[src/rtl/spi_slave_serdes.sv]
// SPI mode-3 slave word serializer/deserializer, fully oversampled in the system clock domain.
// SCLK/CSB/SDI pass through equal-depth synchronizers so sampled data lines up with detected edges.
module spi_slave_serdes #(
  parameter int cShiftRegWidth = 16,
  parameter int cSyncStages    = 2
) (
  input  logic                      sys_clock_i,
  input  logic                      sys_reset_i,
  input  logic                      spi_clk_i,
  input  logic                      spi_csb_i,
  input  logic                      spi_sdi_i,
  output logic                      spi_sdo_o,
  output logic                      spi_sdo_oe_o,
  input  logic [cShiftRegWidth-1:0] tx_data_i,
  input  logic                      tx_valid_i,
  output logic                      tx_ready_o,
  output logic [cShiftRegWidth-1:0] rx_data_o,
  output logic                      rx_valid_o,
  output logic                      busy_o,
  output logic                      underrun_o,
  output logic                      abort_o,
  input  logic                      clear_flags_i
);
  localparam int W  = cShiftRegWidth;
  localparam int NW = $clog2(W);

  localparam logic [1:0] ST_IDLE  = 2'd0;
  localparam logic [1:0] ST_SHIFT = 2'd1;
  localparam logic [1:0] ST_WAIT  = 2'd2;

  logic [cSyncStages-1:0] sclk_sync_q, sclk_sync_d;
  logic [cSyncStages-1:0] csb_sync_q, csb_sync_d;
  logic [cSyncStages-1:0] sdi_sync_q, sdi_sync_d;
  logic [cSyncStages-1:0] warm_q, warm_d;
  logic                   sclk_prev_q, sclk_prev_d;
  logic [1:0]             state_q, state_d;
  logic [NW-1:0]          n_q, n_d;
  logic [W-2:0]           tx_sr_q, tx_sr_d;
  logic [W-2:0]           rx_sr_q, rx_sr_d;
  logic                   sdo_q, sdo_d;
  logic                   pend_q, pend_d;
  logic [W-1:0]           hold_q, hold_d;
  logic                   hold_full_q, hold_full_d;
  logic [W-1:0]           rx_data_q, rx_data_d;
  logic                   rx_valid_q, rx_valid_d;
  logic                   underrun_q, underrun_d;
  logic                   abort_q, abort_d;
  logic                   armed_q, armed_d;

  logic         sclk_s, csb_s, sdi_s, warm, rise, fall;
  logic         consume, underrun_set;
  logic [W-1:0] rx_word;

  assign sclk_s = sclk_sync_q[cSyncStages-1];
  assign csb_s  = csb_sync_q[cSyncStages-1];
  assign sdi_s  = sdi_sync_q[cSyncStages-1];
  assign warm   = warm_q[cSyncStages-1];
  assign rise   = sclk_s & ~sclk_prev_q;
  assign fall   = ~sclk_s & sclk_prev_q;

  always_comb begin
    sclk_sync_d  = {sclk_sync_q[cSyncStages-2:0], spi_clk_i};
    csb_sync_d   = {csb_sync_q[cSyncStages-2:0], spi_csb_i};
    sdi_sync_d   = {sdi_sync_q[cSyncStages-2:0], spi_sdi_i};
    warm_d       = {warm_q[cSyncStages-2:0], 1'b1};
    sclk_prev_d  = sclk_s;
    state_d      = state_q;
    n_d          = n_q;
    tx_sr_d      = tx_sr_q;
    rx_sr_d      = rx_sr_q;
    sdo_d        = sdo_q;
    pend_d       = pend_q;
    hold_d       = hold_q;
    hold_full_d  = hold_full_q;
    rx_data_d    = rx_data_q;
    rx_valid_d   = 1'b0;
    abort_d      = 1'b0;
    armed_d      = armed_q;
    consume      = 1'b0;
    underrun_set = 1'b0;
    rx_word      = {rx_sr_q, sdi_s};

    case (state_q)
      ST_IDLE: begin
        sdo_d  = 1'b1;
        n_d    = '0;
        pend_d = 1'b0;
        // A frame already in progress when reset lifts is never joined mid-way.
        if (warm) begin
          if (csb_s) begin
            armed_d = 1'b1;
          end else if (armed_q) begin
            state_d = ST_SHIFT;
            consume = 1'b1;
          end else begin
            state_d = ST_WAIT;
          end
        end
      end
      ST_WAIT: begin
        sdo_d = 1'b1;
        if (csb_s) state_d = ST_IDLE;
      end
      ST_SHIFT: begin
        if (csb_s) begin
          state_d = ST_IDLE;
          sdo_d   = 1'b1;
          n_d     = '0;
          pend_d  = 1'b0;
          abort_d = (n_q != '0);
        end else if (rise) begin
          rx_sr_d = rx_word[W-2:0];
          if (n_q == NW'(W - 1)) begin
            rx_data_d  = rx_word;
            rx_valid_d = 1'b1;
            n_d        = '0;
            // Empty buffer at a word boundary: defer the underrun decision to the
            // next word's first SCLK fall, so a clean end of frame is not flagged.
            if (hold_full_q) begin
              consume = 1'b1;
            end else begin
              pend_d  = 1'b1;
              tx_sr_d = '1;
              sdo_d   = 1'b1;
            end
          end else begin
            n_d = n_q + NW'(1);
          end
        end else if (fall) begin
          if (n_q != '0) begin
            sdo_d   = tx_sr_q[W-2];
            tx_sr_d = (W-1)'({tx_sr_q, 1'b1});
          end else if (pend_q) begin
            pend_d  = 1'b0;
            consume = 1'b1;
          end
        end
      end
      default: state_d = ST_IDLE;
    endcase

    if (consume) begin
      if (hold_full_q) begin
        sdo_d       = hold_q[W-1];
        tx_sr_d     = hold_q[W-2:0];
        hold_full_d = 1'b0;
      end else begin
        sdo_d        = 1'b1;
        tx_sr_d      = '1;
        underrun_set = 1'b1;
      end
    end

    if (tx_valid_i && !hold_full_q) begin
      hold_d      = tx_data_i;
      hold_full_d = 1'b1;
    end

    underrun_d = underrun_set | (underrun_q & ~clear_flags_i);
  end

  always_ff @(posedge sys_clock_i or posedge sys_reset_i) begin
    if (sys_reset_i) begin
      sclk_sync_q <= '1;
      csb_sync_q  <= '1;
      sdi_sync_q  <= '1;
      warm_q      <= '0;
      sclk_prev_q <= 1'b1;
      state_q     <= ST_IDLE;
      n_q         <= '0;
      tx_sr_q     <= '1;
      rx_sr_q     <= '0;
      sdo_q       <= 1'b1;
      pend_q      <= 1'b0;
      hold_q      <= '0;
      hold_full_q <= 1'b0;
      rx_data_q   <= '0;
      rx_valid_q  <= 1'b0;
      underrun_q  <= 1'b0;
      abort_q     <= 1'b0;
      armed_q     <= 1'b0;
    end else begin
      sclk_sync_q <= sclk_sync_d;
      csb_sync_q  <= csb_sync_d;
      sdi_sync_q  <= sdi_sync_d;
      warm_q      <= warm_d;
      sclk_prev_q <= sclk_prev_d;
      state_q     <= state_d;
      n_q         <= n_d;
      tx_sr_q     <= tx_sr_d;
      rx_sr_q     <= rx_sr_d;
      sdo_q       <= sdo_d;
      pend_q      <= pend_d;
      hold_q      <= hold_d;
      hold_full_q <= hold_full_d;
      rx_data_q   <= rx_data_d;
      rx_valid_q  <= rx_valid_d;
      underrun_q  <= underrun_d;
      abort_q     <= abort_d;
      armed_q     <= armed_d;
    end
  end

  assign spi_sdo_o    = sdo_q;
  assign spi_sdo_oe_o = (state_q != ST_IDLE);
  assign busy_o       = (state_q != ST_IDLE);
  assign tx_ready_o   = ~hold_full_q;
  assign rx_data_o    = rx_data_q;
  assign rx_valid_o   = rx_valid_q;
  assign underrun_o   = underrun_q;
  assign abort_o      = abort_q;
endmodule

[config.mk]
export PLATFORM = ihp-sg13g2
export DESIGN_NAME = spi_slave_serdes
export DESIGN_NICKNAME = d
export VERILOG_FILES = /design/src/rtl/spi_slave_serdes.sv
export SDC_FILE = /design/constraint.sdc
export NUM_CORES = 1
export LEC_CHECK = 0
export BUFFER_PORTS_ARGS = -buffer_cell sg13g2_buf_2
export CORE_ASPECT_RATIO = 0.75
export CORE_MARGIN = 25
export CORE_UTILIZATION = 35
export DETAILED_ROUTE_END_ITERATION = 10
export GPL_TIMING_DRIVEN = 0
export PLACE_DENSITY_LB_ADDON = 0.15
export RECOVER_POWER = 25
export SETUP_SLACK_MARGIN = 0.02
export SLEW_MARGIN = 15
export SYNTH_ARGS = -nofsm -noshare
export SYNTH_HDL_FRONTEND = slang
export SYNTH_SLANG_ARGS = --single-unit
[constraint.sdc]
create_clock -name sys_clock_i -period 5.7 [get_ports sys_clock_i]
set_input_delay 0.57 -clock sys_clock_i [delete_from_list [all_inputs] [get_ports sys_clock_i]]
set_output_delay 0.57 -clock sys_clock_i [all_outputs]
set_load 0.005 [all_outputs]
# After elaboration in Yosys (flattened, before gate mapping)

Cells that the tools add are included.

Mux-type cells: 53
Reduce and logical (&&, ||, !) cells: 21
Bitwise logic cells: 9
Equality and inequality tests: 18
Add/subtract/negate cells: 1

Operator list:

| cell                                                  | number |
|---|---|
| 2-to-1 mux 15 bit                                     | 9 |
| 2-to-1 mux 1 bit                                      | 32 |
| inequality test 5 bit, second input constant          | 4 |
| inequality test 4 bit, second input constant          | 4 |
| 2-to-1 mux 4 bit                                      | 3 |
| AND reduction 5 bit                                   | 2 |
| AND reduction 3 bit                                   | 3 |
| nonzero test 3 bit                                    | 3 |
| 2-to-1 mux 2 bit                                      | 4 |
| one-hot mux 4 bit (2 select lines)                    | 1 |
| nonzero test 2 bit                                    | 4 |
| one-hot mux 1 bit (2 select lines)                    | 3 |
| AND reduction 6 bit                                   | 1 |
| NOT 1 bit                                             | 5 |
| adder 4 x 1 -> 4 bit, second input constant           | 1 |
| equality test 4 bit, second input constant            | 1 |
| inequality test 2 x 1 -> 1 bit, second input constant | 2 |
| inequality test 2 bit, second input constant          | 2 |
| one-hot mux 2 bit (2 select lines)                    | 1 |
| AND reduction 4 bit                                   | 1 |
| nonzero test 4 bit                                    | 1 |
| OR reduction 2 bit                                    | 2 |
| bitwise AND 1 bit                                     | 3 |
| inequality test 3 x 1 -> 1 bit, second input constant | 1 |
| 9 further kinds                                       | 9 |

Register bits: 84
Input bits: 23
Word-level logic and storage cells: 120

# Longest topological paths before layout

Depth in word-level cells: 8
Mapped depth: 8
Gate-level depth less buffers: 5

# Worst setup path before layout

No wires, ideal clock.

Path type: input-to-reg
Start: in tx_valid_i
End: reg hold_q[1]
Required time: 5.578 ns
Setup slack: 4.317 ns
Arrival time: 1.261 ns
Cell stages on the path: 4
Path through: nor2b_1 -> buf_1 -> buf_1 -> mux2_1

Cells in the longest elaborated chain, start to end: 1

RTL lines:

| item                   | RTL line | source |
|---|---|---|
| start: declaration     | 15       | `input logic tx_valid_i,` |
| logical AND 1 bit      | 154      | `if (tx_valid_i && !hold_full_q) begin` |
| end signal: assignment | 194      | `hold_q <= hold_d;` |
| end: declaration       | 42       | `logic [W-1:0] hold_q, hold_d;` |

No other way between the ends.
A chain may end at the register's enable or synchronous reset.

# Worst setup path in the final report

Start: reg csb_sync_q[1]
End: reg tx_sr_q[7]

Cells in the longest elaborated chain, start to end: 5
Elaborated cells on any way between the ends: 12

RTL lines:

| item                                                             | RTL line | source |
|---|---|---|
| start: declaration                                               | 32       | `logic [cSyncStages-1:0] csb_sync_q, csb_sync_d;` |
| start signal: assignment                                         | 184      | `csb_sync_q <= csb_sync_d;` |
| 2-to-1 mux 1 bit                                                 | 90       | `if (csb_s) begin` |
| 2-to-1 mux 1 bit                                                 | 89       | `if (warm) begin` |
| one-hot mux 1 bit (2 select lines)                               | 83       | `case (state_q)` |
| inequality test 3 x 1 -> 1 bit (no line) (tied with other cells) | -        |  |
| AND reduction 6 bit (no line)                                    | -        |  |
| end signal: assignment                                           | 190      | `tx_sr_q <= tx_sr_d;` |
| end: declaration                                                 | 38       | `logic [W-2:0] tx_sr_q, tx_sr_d;` |

Several ways; a longest one is shown, not always the timed one.

==> flow_summary.json <==
{
  "outcome": "finished, violations left",
  "failed_checks": "max-fanout violations",
  "antenna_found_initial": 0,
  "cts_sinks": 84,
  "min_path_type": "flip-flop to flip-flop",
  "nets": 403,
  "setup.worst_path.class": "flip-flop to flip-flop",
  "gp_congestion": 0.5157,
  "nFillCells": 1035,
  "worst_slew_pin_slew_ns": 0.4204,
  "power_frac_comb_pct": 11.0,
  "clockPowerShare_pct": 34.0,
  "slowest_stage": "a221oi_1",
  "clock_latency_ns": 0.30,
  "syn_nets": 310,
  "slew_headroom_pct": 83.23,
  "yosys.cell_types.count": 32,
  "crit_family": "buffers and inverters",
  "post_drt_via_cell_ratio": 5.877,
  "cts_resized": 0,
  "clk_pin_slew_ns": 0.03,
  "cp_max_fo": 8,
  "placed_cell_area_mm2": 0.007136,
  "hpwl_um": 8133,
  "cap_violations": 0,
  "power.switching_uw": 312.1,
  "grt.total_usage_pct": 4.512,
  "crit_path_end_kind": "flip-flop",
  "drc": 0,
  "worstPathRequired_ns": 5.86,
  "yosys-top-cells-count": "dfrbpq_1 (84), mux2_1 (47), inv_1 (29)",
  "yosys_most_used_dff": "dfrbpq_1",
  "swShare_pct": 17.17,
  "start_kind": "flip-flop",
  "postCtsSetupRepairBufs": 0,
  "hold_viol": 0,
  "placed_cells": 361,
  "yosysMostFrequentCell": "dfrbpq_1",
  "drt-wirelength-per-cell_um": 27.77,
  "drive_above_1_share_pct": 21.28,
  "ys_seq_elements": 84,
  "min_period_ns": 2.061,
  "drtPass1Iterations": 4,
  "grt_pass1_wl_um": 17370,
  "syn_to_final_growth_pct": 21.83,
  "finalInstanceArea_mm2": 0.007940,
  "die_w_um": 207.6,
  "setup_viol_count_final": 0,
  "cpPeakStageDelay_ns": 0.27,
  "insertedDiodeCount": 0,
  "hold_buffers": 0,
  "fin_cells": 390,
  "grt_max_degree": 17,
  "rsz0062_at_grt": "no",
  "initial_core_util_pct": 36.62,
  "synth_top_area_share_pct": 63.15,
  "drv_fanout": 1,
  "h-tree-depth": 4,
  "rows": 30,
  "synth_area_mm2": 0.006517,
  "clock.fmax_mhz": 485.3,
  "die_area_mm2": 0.03491,
  "fin_skew_ns": 0.006218,
  "cellLeakagePower_nw": 672.4,
  "finalCritPeriodShare_pct": 36.15,
  "report.final.slew_viol_count": 0,
  "multi_input_area_mm2": 0.001990,
  "finalWirelength_um": 10830,
  "grt_pass1_vias": 2638,
  "syn_inst": 287,
  "peakVddDrop_mv": 2.206,
  "p_per_area_mw_per_mm2": 228.9,
  "clockBufferDepth": 2,
  "ant_nets": 0,
  "yosysSeqAreaShare_pct": 63.15,
  "grt_overflow": 0,
  "crit_buf_inv": 8,
  "crit_path_frequent_cell": "buf_1",
  "drtIter0Drc": 94,
  "utilization_pct": 44.61,
  "cp.arrival_ns": 2.22,
  "synth_area_per_cell_um2": 22.71,
  "via_count": 2292,
  "regArea_mm2": 0.004115,
  "seqPwrFrac_pct": 55.0,
  "cts_buffers": 17,
  "path_cells": "nand3b_1 -> buf_4 -> buf_1 -> nor2_1 -> buf_4 -> buf_1 -> a221oi_1 -> buf_4 -> buf_1 -> buf_8 -> buf_1 -> a22oi_1",
  "die_h_um": 168.2,
  "tns_ns": 0,
  "io_buffers": 45,
  "n_tap_cell": 0,
  "clockRootBuffer": "buf_8",
  "cts_tree": "done",
  "synth_warnings": 1,
  "io_pins": 46,
  "core-area_mm2": 0.01780,
  "p_int_mw": 1.505,
  "synth.top_cells.by_area": "dfrbpq_1 (63%), mux2_1 (13%), a21oi_1 (3.1%)",
  "yosysTopAreaCell": "dfrbpq_1"
}
==> flip-flops by register name, indices dropped and copies added, names as in the netlist <==
register,cells
pend_q,1
warm_q,2
underrun_o,1
sdi_sync_q,2
sclk_sync_q,2
hold_full_q,1
hold_q,16
n_q,4
csb_sync_q,2
tx_sr_q,15
rx_valid_o,1
abort_o,1
spi_sdo_o,1
rx_data_o,16
sclk_prev_q,1
rx_sr_q,15
state_q,2
armed_q,1
==> stage by stage <==
stage          hold slack [ns]  power (mW)  worst slack, ns
6_report                0.1918       1.818            3.639
5_1_grt                 0.1936       1.892            3.419
4_1_cts                 0.1842       1.837            3.602
3_5_place_dp            0.1842       1.211            3.630
3_3_place_gp            0.1839       1.205            2.767
2_1_floorplan           0.1836       1.153            3.467
==> cells by family (layout without fill, tap and decap cells) <==
kind of cell | after synthesis | count (layout) | synth area share (%)
buffers and inverters | 44 | 147 | 6.042
AND/OR/NAND/NOR | 60 | 60 | 9.717
other | 1 | 1 | 0.1114
multiplexers | 47 | 47 | 13.09
AO/OA/AOI/OAI | 50 | 50 | 7.675
XOR/XNOR | 1 | 1 | 0.2227
flip-flops | 84 | 84 | 63.15
==> routing by layer <==
metal	vias to the layer above	wire, um	part of all wire [%]	GRT usage, %
Metal1	1260	-	-	-
Metal2	1024	5138	47	9.541
Metal3	8	5629	52	8.546
Metal4	0	63	0.58	0
Metal5	-	0	0	0
==> placed cells by master, fill, tap and decap left out, types with 3 or more instances in the layout <==
master     n
buf_2     47
nand2_1    9
inv_1     41
nor3_1     4
nand4_1    3
buf_16    17
a21oi_1   22
dfrbpq_1  84
mux2_1    47
nand2b_1   9
buf_8      4
a22oi_1   16
nand3_1    4
buf_4      5
buf_1     33
nor2_1     5
nor2b_1    3
o21ai_1    8
nor4_1     4
nand2b_2   8
==> cell type report <==
cell class | count | share of cell area [%]
Sequential cell | 84 | 51.83
Buffer | 15 | 2.971
Inverter | 29 | 1.988
Multi-Input combinational cell | 158 | 25.07
Timing Repair Buffer | 74 | 7.793
Tie cell | 1 | 0.09141
Clock inverter | 12 | 0.8227
Clock buffer | 17 | 9.438
==> worst paths after layout <==
check | start | end | slack (ns) | cells after the start
worst min register to register | csb_sync_q[0] | csb_sync_q[1] | 0.19 | 0
worst min-delay path | csb_sync_q[0] | csb_sync_q[1] | 0.19 | 0
max in group asynchronous | sys_reset_i | state_q[1] | 4.29 | 6
min in group asynchronous | sys_reset_i | tx_sr_q[11] | 0.76 | 4
worst max-delay path | csb_sync_q[1] | tx_sr_q[7] | 3.64 | 12
worst max register to register | csb_sync_q[1] | tx_sr_q[7] | 3.64 | 12
==> power by group through the flow <==
stage | clock network (mW) | logic (mW) | registers (mW)
detailed placement | 0 | 0.204 | 1.01
CTS | 0.630 | 0.204 | 1.00
global placement | 0 | 0.192 | 1.01
floorplan | 0 | 0.158 | 0.996
finish | 0.617 | 0.200 | 1.00
global route | 0.656 | 0.224 | 1.01
Note: power is estimated with default switching activity, not from simulation.
